===== config.mk =====
export PLATFORM = ihp-sg13g2
export DESIGN_NAME = if_id_skid_buf
export DESIGN_NICKNAME = d
export VERILOG_FILES = /design/src/rtl/if_id_skid_buf.sv
export SDC_FILE = /design/constraint.sdc
export NUM_CORES = 1
export LEC_CHECK = 0
export ABC_AREA = 1
export BUFFER_PORTS_ARGS = -buffer_cell sg13g2_buf_2
export CORE_UTILIZATION = 41
export CTS_CLUSTER_DIAMETER = 150
export DETAILED_ROUTE_END_ITERATION = 16
export PLACE_DENSITY_LB_ADDON = 0.1
export SYNTH_ARGS = -nofsm -noshare
export SYNTH_HDL_FRONTEND = slang
export SYNTH_SLANG_ARGS = --single-unit

===== constraint.sdc =====
create_clock -name clk_i -period 1.1 [get_ports clk_i]
set_input_delay 0.22 -clock clk_i [delete_from_list [all_inputs] [get_ports clk_i]]
set_output_delay 0.22 -clock clk_i [all_outputs]
set_load 0.05 [all_outputs]

===== src/rtl/if_id_skid_buf.sv =====
// rtl/if_id_skid_buf.sv - IF/ID pipeline register with valid/ready handshake and two-entry skid buffer
// Optional feature: IF_ID_NOP_FILL_EN forces pc_o=0 / inst_o=NOP_INST whenever out_valid_o is low.
module if_id_skid_buf #(
    parameter int unsigned          PC_W     = 32,
    parameter int unsigned          INST_W   = 32,
    parameter logic [INST_W-1:0]    NOP_INST = 32'h00000013
) (
    input  logic              clk_i,
    input  logic              rst_n_i,
    input  logic              in_valid_i,
    output logic              in_ready_o,
    input  logic [PC_W-1:0]   pc_i,
    input  logic [INST_W-1:0] inst_i,
    input  logic              flush_i,
    output logic              out_valid_o,
    input  logic              out_ready_i,
    output logic [PC_W-1:0]   pc_o,
    output logic [INST_W-1:0] inst_o,
    output logic [1:0]        count_o
);

    typedef enum logic [1:0] {
        ST_EMPTY = 2'd0,
        ST_ONE   = 2'd1,
        ST_FULL  = 2'd2
    } state_t;

    state_t state_q, state_d;

    logic [PC_W-1:0]   main_pc_q, skid_pc_q;
    logic [INST_W-1:0] main_inst_q, skid_inst_q;

    logic accept;
    logic consume;
    logic load_main_in;
    logic load_main_skid;
    logic load_skid_in;

    // Ready depends only on registered state, so decode's ready never reaches fetch combinationally.
    assign in_ready_o  = (state_q != ST_FULL);
    assign out_valid_o = (state_q != ST_EMPTY);
    assign accept      = in_valid_i & in_ready_o & ~flush_i;
    assign consume     = out_valid_o & out_ready_i;

    always_ff @(posedge clk_i or negedge rst_n_i) begin
        if (!rst_n_i) begin
            state_q <= ST_EMPTY;
        end else begin
            state_q <= state_d;
        end
    end

    always_comb begin
        state_d        = state_q;
        load_main_in   = 1'b0;
        load_main_skid = 1'b0;
        load_skid_in   = 1'b0;
        if (flush_i) begin
            state_d = ST_EMPTY;
        end else begin
            case (state_q)
                ST_EMPTY: begin
                    if (accept) begin
                        load_main_in = 1'b1;
                        state_d      = ST_ONE;
                    end
                end
                ST_ONE: begin
                    if (accept && consume) begin
                        load_main_in = 1'b1;
                    end else if (accept) begin
                        load_skid_in = 1'b1;
                        state_d      = ST_FULL;
                    end else if (consume) begin
                        state_d = ST_EMPTY;
                    end
                end
                ST_FULL: begin
                    if (consume) begin
                        load_main_skid = 1'b1;
                        state_d        = ST_ONE;
                    end
                end
                default: state_d = ST_EMPTY;
            endcase
        end
    end

    // Payload only moves when its entry is written; flush leaves it in place.
    always_ff @(posedge clk_i or negedge rst_n_i) begin
        if (!rst_n_i) begin
            main_pc_q   <= '0;
            main_inst_q <= NOP_INST;
        end else if (load_main_in) begin
            main_pc_q   <= pc_i;
            main_inst_q <= inst_i;
        end else if (load_main_skid) begin
            main_pc_q   <= skid_pc_q;
            main_inst_q <= skid_inst_q;
        end
    end

    always_ff @(posedge clk_i or negedge rst_n_i) begin
        if (!rst_n_i) begin
            skid_pc_q   <= '0;
            skid_inst_q <= NOP_INST;
        end else if (load_skid_in) begin
            skid_pc_q   <= pc_i;
            skid_inst_q <= inst_i;
        end
    end

    always_comb begin
        count_o = 2'd0;
        case (state_q)
            ST_ONE:  count_o = 2'd1;
            ST_FULL: count_o = 2'd2;
            default: count_o = 2'd0;
        endcase
    end

`ifdef IF_ID_NOP_FILL_EN
    assign pc_o   = out_valid_o ? main_pc_q   : '0;
    assign inst_o = out_valid_o ? main_inst_q : NOP_INST;
`else
    assign pc_o   = main_pc_q;
    assign inst_o = main_inst_q;
`endif

endmodule


==> impl_metrics.env, run 1 <==
export IMPL_status="complete, but fails checks"
export IMPL_violations="max-fanout violations, negative setup slack"
export IMPL_nFillCells=1591
export IMPL_p_leak_nw=908
export IMPL_crit_path_top_delay_cell="dfrbpq_2"
export IMPL_die_area_um2=44100
export IMPL_clkTransAtPathRegs_ps=30
export IMPL_rows=45
export IMPL_place_inst=1038
export IMPL_numClockSinks=130
export IMPL_fin_cells=1110
export IMPL_timing_max_cap_violations=0
export IMPL_grt_antenna_before_repair=0
export IMPL_fanout_violations=1
export IMPL_finalSetupTns_ps=-236
export IMPL_ys_seq_elements=130
export IMPL_path_buf_inv=5
export IMPL_die_h_um=210
export IMPL_wl_mm=28.1
export IMPL_crit_required_ps=880
export IMPL_fin_crit_ps=1150
export IMPL_finalSetupViolations=19
export IMPL_cp_top_family="buffers and inverters"
export IMPL_dp_slack_ps=-162
export IMPL_syn_inst=808
export IMPL_gp_congestion=0.533
export IMPL_post_drt_wl_per_cell_um=25.3
export IMPL_cts_buffer_depth=3
export IMPL_antenna_left=0
export IMPL_peakVddDrop_mv=19.1
export IMPL_finalMaxSlewViolations=0
export IMPL_final_common_cell="buf_2"
export IMPL_design_area_um2=17600
export IMPL_max_slew_margin_rel_pct=90.4
export IMPL_yosysSeqAreaShare_pct=50.8
export IMPL_final_core_util_pct=59.5
export IMPL_place_area_um2=14800
export IMPL_synthTopCellsByArea="dfrbpq_1, nand2_1, nand3_1"
export IMPL_clk_latency_ps=370
export IMPL_finalHoldViolCount=0
export IMPL_cts_root_buffer="buf_8"
export IMPL_p_total_mw=20.5
export IMPL_rsz0062_at_grt="true"
export IMPL_diodes=0
export IMPL_grt_pass1_wl_mm=43.6
export IMPL_worst_path_max_fanout=3
export IMPL_cts_htree_levels=5
export IMPL_drt_iter0_markers=255
export IMPL_grt_pass1_vias=6757
export IMPL_cp_arrival_ps=930
export IMPL_clock_skew_ps=5.46
export IMPL_endpoint_kind="output pin"
export IMPL_yosysWarnings=1
export IMPL_syn_nets=877
export IMPL_remaining_drc_errors=0
export IMPL_core_um2=29600
export IMPL_synth_cell_area_um2=12500
export IMPL_vias_per_cell=5.78
export IMPL_synth_top_cell_by_area="dfrbpq_1"
export IMPL_setup_ws_ps=-50.5
export IMPL_critical_path_class="reg2out"
export IMPL_grt_overflow=0
export IMPL_cts_hold_fix_buffers=0
export IMPL_critPathLaunchType="register"
export IMPL_holdWs_ps=18.4
export IMPL_grt_max_degree=17
export IMPL_layout_common_cells="buf_2, nand2_2, nand3_1"
export IMPL_fp_dieW_um=210
export IMPL_portBuffers=136
export IMPL_p_per_area_nw_per_um2=1160
export IMPL_cp_cell_sequence="inv_4 -> nor2_2 -> buf_2 -> buf_8 -> inv_8 -> buf_16"
export IMPL_clock_fmax_ghz=0.869
export IMPL_cts_tree="done"
export IMPL_num_vias=6417
export IMPL_syn_avg_cell_area_um2=15.5
export IMPL_worstHoldPathType="in2reg"
export IMPL_grt_total_usage_pct=8.33
export IMPL_worstMarginPinSlew_ps=241
export IMPL_finalNetCount=1178
export IMPL_dp_hpwl_mm=21.2
export IMPL_start_util_pct=42.3
export IMPL_yosysTopAreaCellShare_pct=50.8
export IMPL_critPathMaxStageDelay_ps=190
export IMPL_tap_cells=0
export IMPL_area_growth_pct=40.6
export IMPL_cts_buffers=49
export IMPL_first_pass_iters=4
export IMPL_top_level_ports=137
export IMPL_final_period_utilization_pct=105
export IMPL_drive_above_1_share_pct=43.6
export IMPL_ys_types=18
[worst register-to-register path: stages, from the launching register on]
cell and delay (ps):
dfrbpq_2 190, buf_2 80, nor2_2 100, nand3_1 100
buf_4 100, nand2_2 90, buf_8 130, buf_16 90
nand2_2 40, nand2_2 40, nand2_2 40
[sequential cells by signal (all words and copies together), names as in the netlist]
| name | flops |
|---|---|
| skid_pc_q | 32 |
| pc_o | 32 |
| state_q | 2 |
| inst_o | 32 |
| skid_inst_q | 32 |
[cells in the mapped netlist, drive strengths merged]
cell type and instances:
nand3 131, nand4 64, buf 73, dfrbpq 130, o21ai 64, nor2 5, nand2 269, inv 70
a21oi 1, nand2b 1
[cell type report]
type | count | area (um2) | area share (%)
inverters | 70 | 406 | 2.30
flip-flops and latches | 130 | 6370 | 36.1
multi-input cells | 535 | 5080 | 28.8
clock buffers | 50 | 1510 | 8.57
repair buffers | 323 | 4250 | 24.1
clock inverters | 2 | 10.9 | 0.0617
[cell families (layout without fill, tap and decap cells)]
| logic type | Yosys count | count (layout) | share of synthesized area, % |
|---|---|---|---|
| buffers and inverters | 143 | 445 | 11.6 |
| AOI/OAI and AO/OA | 65 | 65 | 4.70 |
| DFF | 130 | 130 | 50.8 |
| and+or+nand+nor | 470 | 470 | 32.9 |
[worst paths after layout]
| check | endpoint | start | depth (start not counted) | slack (ps) |
|---|---|---|---|---|
| min reg2reg | skid_pc_q[19] | skid_pc_q[19] | 2 | 290 |
| max reg2reg | inst_o[5] | state_q[1] | 10 | -20 |
| max | in_ready_o | state_q[1] | 6 | -50 |
| min | skid_inst_q[0] | inst_i[0] | 2 | 20 |
| min in group asynchronous | inst_o[15] | rst_n_i | 2 | 220 |
| max in group asynchronous | pc_o[22] | rst_n_i | 3 | 490 |
[metal layers]
layer	global-route usage, %	share of wire, %	up-vias	wire length (um)
Metal4	0.0499	1.5	2	431
Metal5	0	0.060	-	17
Metal2	20.6	55	2936	15400
Metal3	13.4	44	89	12300
Metal1	-	-	3390	-
[power by group]
| group | switching [mW] | internal, mW |
|---|---|---|
| logic | 3.04 | 1.88 |
| registers | 0.652 | 8.91 |
| clock network | 1.73 | 4.32 |
[repair_timing]
| action | CTS | global route |
|---|---|---|
| pin swaps | 5 | 29 |
| setup endpoints to repair | 76 | 113 |
| setup buffers | 13 | 8 |
| endpoints found under the hold margin | 0 | 0 |
| resized for setup | 37 | 157 |
(Power assumes the default switching activity.)
==> run 2, diff against run 1 <==
--- a/config.mk
+++ b/config.mk
@@ -7,7 +7,9 @@
 export LEC_CHECK = 0
 export ABC_AREA = 1
 export BUFFER_PORTS_ARGS = -buffer_cell sg13g2_buf_2
-export CORE_UTILIZATION = 41
+export CELL_PAD_IN_SITES_DETAIL_PLACEMENT = 2
+export CELL_PAD_IN_SITES_GLOBAL_PLACEMENT = 2
+export CORE_UTILIZATION = 36
 export CTS_CLUSTER_DIAMETER = 150
 export DETAILED_ROUTE_END_ITERATION = 16
 export PLACE_DENSITY_LB_ADDON = 0.1
==> impl_metrics.env, run 2 (same netlist as run 1, synthesis figures left out) <==
export IMPL_final_period_utilization_pct=106
export IMPL_holdWs_ps=14.0
export IMPL_layout_common_cells="nand2_1, buf_2, nand3_1"
export IMPL_crit_path_top_delay_cell="dfrbpq_2"
export IMPL_dp_slack_ps=-185
export IMPL_dp_hpwl_mm=25.3
export IMPL_die_h_um=222
export IMPL_r2r_end="pc_o[6]"
export IMPL_area_growth_pct=37.9
export IMPL_cp_cell_sequence="inv_4 -> nor2_2 -> buf_8 -> buf_16 -> inv_8 -> buf_16"
export IMPL_setup_ws_ps=-65.3
export IMPL_endpoint_kind="output pin"
export IMPL_p_per_area_nw_per_um2=1190
export IMPL_clk_latency_ps=370
export IMPL_remaining_drc_errors=0
export IMPL_rows=49
export IMPL_worst_path_max_fanout=3
export IMPL_num_vias=6549
export IMPL_core_um2=34500
export IMPL_violations="max-fanout violations, negative setup slack"
export IMPL_critical_path_class="reg2out"
export IMPL_crit_reg2reg_launch="state_q[1]"
export IMPL_tap_cells=0
export IMPL_critPathLaunchType="register"
export IMPL_cts_hold_fix_buffers=0
export IMPL_cts_buffer_depth=3
export IMPL_cpMostUsedCell="buf_16"
export IMPL_reg2reg_depth=10
export IMPL_cp_top_family="buffers and inverters"
export IMPL_portBuffers=136
export IMPL_gp_congestion=0.496
export IMPL_cts_buffers=49
export IMPL_final_common_cell="nand2_1"
export IMPL_start_util_pct=36.4
export IMPL_clkTransAtPathRegs_ps=20
export IMPL_drive_above_1_share_pct=36.4
export IMPL_p_total_mw=20.6
export IMPL_reg2reg_slack_ps=-60
export IMPL_diodes=0
export IMPL_path_buf_inv=5
export IMPL_crit_required_ps=880
export IMPL_cts_tree="done"
export IMPL_rsz0062_at_grt="true"
export IMPL_post_drt_wl_per_cell_um=30.6
export IMPL_cts_root_buffer="buf_8"
export IMPL_worstHoldEndpoint="skid_inst_q[1]"
export IMPL_die_area_um2=49100
export IMPL_finalMaxSlewViolations=0
export IMPL_wl_mm=33.9
export IMPL_grt_antenna_before_repair=0
export IMPL_clock_skew_ps=4.73
export IMPL_min_from="inst_i[1]"
export IMPL_first_pass_iters=4
export IMPL_antenna_left=0
export IMPL_fin_crit_ps=1170
export IMPL_grt_max_degree=17
export IMPL_place_area_um2=14800
export IMPL_cts_htree_levels=5
export IMPL_finalNetCount=1175
export IMPL_nFillCells=2194
export IMPL_worstHoldPathType="in2reg"
export IMPL_vias_per_cell=5.92
export IMPL_max_slew_margin_rel_pct=90.3
export IMPL_peakVddDrop_mv=19.0
export IMPL_critPathMaxStageDelay_ps=190
export IMPL_fanout_violations=1
export IMPL_p_leak_nw=1200
export IMPL_design_area_um2=17300
export IMPL_cp_arrival_ps=950
export IMPL_numClockSinks=130
export IMPL_grt_total_usage_pct=9.16
export IMPL_min_path_cells=2
export IMPL_grt_pass1_wl_mm=52.0
export IMPL_grt_overflow=0
export IMPL_status="complete, but fails checks"
export IMPL_finalHoldViolCount=0
export IMPL_finalSetupViolations=62
export IMPL_timing_max_cap_violations=0
export IMPL_clock_fmax_ghz=0.858
export IMPL_fp_dieW_um=222
export IMPL_top_level_ports=137
export IMPL_worstMarginPinSlew_ps=244
export IMPL_drt_iter0_markers=291
export IMPL_grt_pass1_vias=7351
## run 2: cell types whose count changed in the layout (fill, tap and decap cells not counted), sizes merged
cell  delta
buf      -3
## run 2: worst reg2reg max path, stage delays in order (launching register included)
cell	delay (ps)
dfrbpq_2	190
buf_2	90
nor2_2	100
nand3_1	110
buf_4	110
nand2_2	80
buf_8	120
buf_8	80
nand2_1	60
nand2_1	60
nand2_1	40
## run 2: area by class of cell
class	instances	area (um2)	share of cell area [%]
Clock inverter	2	10.9	0.0629
Sequential cell	130	6370	36.8
Multi-Input combinational cell	535	4750	27.5
Clock buffer	50	1510	8.74
Timing Repair Buffer	320	4250	24.6
Inverter	70	406	2.35
## run 2: worst max-delay path by stage
stage	startpoint	to	slack (ps)	depth (start not counted)
6_report	state_q[1]	in_ready_o	-70	6
5_1_grt	state_q[1]	in_ready_o	-150	6
4_1_cts	state_q[1]	in_ready_o	-110	6
3_5_place_dp	in_valid_i	pc_o[3]	-190	10
3_3_place_gp	in_valid_i	inst_o[1]	-50	10
2_1_floorplan	state_q[0]	pc_o[12]	-8	10
## run 2: repair_timing
item	CTS	global route
setup buffers	15	9
pin swaps	6	27
setup endpoints to repair	61	129
gates resized for setup	45	68
## run 2: through the flow
stage	utilization [%]	cells	TNS, ps
after floorplan	-	808	-451
after global placement	42.7	1030	-2230
after detailed placement	42.8	1033	-8490
after CTS	48.4	1100	-2210
after global routing	50.2	1107	-8910
final	50.2	1107	-1260
## run 2: report_power, final
| part | internal (mW) | switching (mW) |
|---|---|---|
| clock network | 4.32 | 1.79 |
| logic | 1.80 | 3.05 |
| registers | 8.91 | 0.714 |
## run 2: per-layer routing
layer	track usage, %	wire, um	vias to the layer above
Metal5	0	0	-
Metal2	23.5	19400	3118
Metal3	14.1	14300	60
Metal1	-	-	3371
Metal4	0.0269	245	0
==> run 3, diff against run 2 <==
--- a/config.mk
+++ b/config.mk
@@ -12,6 +12,7 @@
 export CORE_UTILIZATION = 36
 export CTS_CLUSTER_DIAMETER = 150
 export DETAILED_ROUTE_END_ITERATION = 16
+export MAX_ROUTING_LAYER = Metal4
 export PLACE_DENSITY_LB_ADDON = 0.1
 export SYNTH_ARGS = -nofsm -noshare
 export SYNTH_HDL_FRONTEND = slang
==> impl_metrics.env, run 3 (same netlist as run 1, synthesis figures left out) <==
export IMPL_final_core_util_pct=50.0
export IMPL_grt_max_degree=17
export IMPL_die_area_um2=49100
export IMPL_antenna_left=0
export IMPL_top_level_ports=137
export IMPL_finalNetCount=1175
export IMPL_holdWs_ps=11.7
export IMPL_die_h_um=222
export IMPL_clock_skew_ps=3.71
export IMPL_worstMarginPinSlew_ps=249
export IMPL_drt_iter0_markers=320
export IMPL_min_from="inst_i[1]"
export IMPL_finalHoldViolCount=0
export IMPL_post_drt_wl_per_cell_um=30.4
export IMPL_r2r_end="inst_o[17]"
export IMPL_core_um2=34500
export IMPL_rows=49
export IMPL_cts_buffers=49
export IMPL_area_growth_pct=37.6
export IMPL_worstHoldEndpoint="skid_inst_q[1]"
export IMPL_gp_congestion=0.618
export IMPL_violations="max-fanout violations, negative setup slack"
export IMPL_remaining_drc_errors=0
export IMPL_place_area_um2=14800
export IMPL_worstHoldPathType="in2reg"
export IMPL_design_area_um2=17300
export IMPL_cts_buffer_depth=3
export IMPL_cpMostUsedCell="buf_16"
export IMPL_clock_fmax_ghz=0.857
export IMPL_grt_antenna_before_repair=0
export IMPL_start_util_pct=36.4
export IMPL_wl_metal2_mm=19.1
export IMPL_dr_wl_metal4_um=437
export IMPL_finalSetupViolations=63
export IMPL_grt_pass1_wl_mm=52.2
export IMPL_grt_total_usage_pct=12.7
export IMPL_cts_root_buffer="buf_8"
export IMPL_worst_path_max_fanout=3
export IMPL_min_path_cells=2
export IMPL_cp_cell_sequence="inv_4 -> nor2_2 -> buf_8 -> buf_16 -> inv_8 -> buf_16"
export IMPL_reg2reg_slack_ps=-50
export IMPL_p_clk_share_pct=29.7
export IMPL_status="complete, but fails checks"
export IMPL_peakVddDrop_mv=19.0
export IMPL_clkTransAtPathRegs_ps=20
export IMPL_tap_cells=0
export IMPL_critical_path_class="reg2out"
export IMPL_portBuffers=136
export IMPL_fanout_violations=1
export IMPL_path_buf_inv=5
export IMPL_reg2reg_depth=10
export IMPL_p_leak_nw=1200
export IMPL_setup_ws_ps=-66.3
export IMPL_finalMaxSlewViolations=0
export IMPL_timing_max_cap_violations=0
export IMPL_cp_top_family="buffers and inverters"
export IMPL_first_pass_iters=4
export IMPL_endpoint_kind="output pin"
export IMPL_wl_mm=33.7
export IMPL_p_total_mw=20.6
export IMPL_switching_share_pct=26.9
export IMPL_fp_dieW_um=222
export IMPL_p_switching_mw=5.54
export IMPL_rsz0062_at_grt="true"
export IMPL_max_slew_margin_rel_pct=90.1
export IMPL_grt_pass1_vias=7404
export IMPL_p_per_area_nw_per_um2=1190
export IMPL_layout_common_cells="nand2_1, buf_2, nand3_1"
export IMPL_combPwrFrac_pct=23.5
export IMPL_cts_htree_levels=5
export IMPL_dp_hpwl_mm=25.3
export IMPL_drive_above_1_share_pct=36.3
export IMPL_fin_crit_ps=1170
export IMPL_cts_tree="done"
export IMPL_vias_per_cell=5.87
export IMPL_diodes=0
export IMPL_clk_latency_ps=370
export IMPL_cp_arrival_ps=950
export IMPL_wl_metal3_mm=14.2
export IMPL_crit_required_ps=880
export IMPL_crit_reg2reg_launch="state_q[1]"
export IMPL_critPathLaunchType="register"
export IMPL_num_vias=6500
export IMPL_final_common_cell="nand2_1"
export IMPL_crit_path_top_delay_cell="dfrbpq_2"
export IMPL_numClockSinks=130
export IMPL_grt_overflow=0
export IMPL_critPathMaxStageDelay_ps=190
export IMPL_final_period_utilization_pct=106
export IMPL_p_int_mw=15.0
export IMPL_pwr_share_seq_pct=46.8
-- run 3: layout make-up --
class                      instances  area, um2
clock buffer                      50       1510
clock inverter                     2       10.9
fill                            2195      17200
inverter                          70        406
multi-input combinational        535       4750
sequential                       130       6370
timing repair buffer             320       4200
-- run 3: worst max path at each step --
stage                          start         end  slack [ps]  cells after the start
after floorplan           state_q[0]    pc_o[12]          -8                     10
after global placement    in_valid_i   inst_o[1]         -50                     10
after detailed placement  in_valid_i     pc_o[3]        -190                     10
after CTS                 state_q[1]  in_ready_o        -110                      6
after global routing      state_q[1]  in_ready_o        -150                      6
final                     state_q[1]  in_ready_o         -70                      6
-- run 3: power by group through the flow --
stage | Clock [mW] | Sequential [mW] | Combinational [mW]
after global routing | 6.42 | 9.78 | 5.23
after CTS | 6.18 | 9.64 | 4.73
after floorplan | 0 | 10.8 | 1.69
final | 6.11 | 9.62 | 4.84
after detailed placement | 0 | 9.67 | 4.56
after global placement | 0 | 9.60 | 4.40
-- run 3: layer usage --
metal   vias up  part of all wire, %  global-route usage (%)
Metal1     3373                    -                       -
Metal2     3070                   57                    23.6
Metal3       57                   42                    14.0
Metal4        0                  1.3                  0.0269
Metal5        -                    0                       -
-- run 3: through the flow --
stage / worst slack, ps / TNS (ps) / std cells
2_1_floorplan: -8.21 / -451 / 808
3_3_place_gp: -51.5 / -2230 / 1030
3_5_place_dp: -185 / -8490 / 1033
4_1_cts: -106 / -2210 / 1100
5_1_grt: -148 / -7970 / 1107
6_report: -66.3 / -1450 / 1107
-- run 3: what timing repair did --
action                                  4_1_cts  5_1_grt
hold buffers                                  0        0
endpoints found under the setup margin       61      129
cloned                                        0        0
setup buffers                                15        9
resized for setup                            45       64
pin swaps                                     6       23
hold endpoints to repair                      0        0
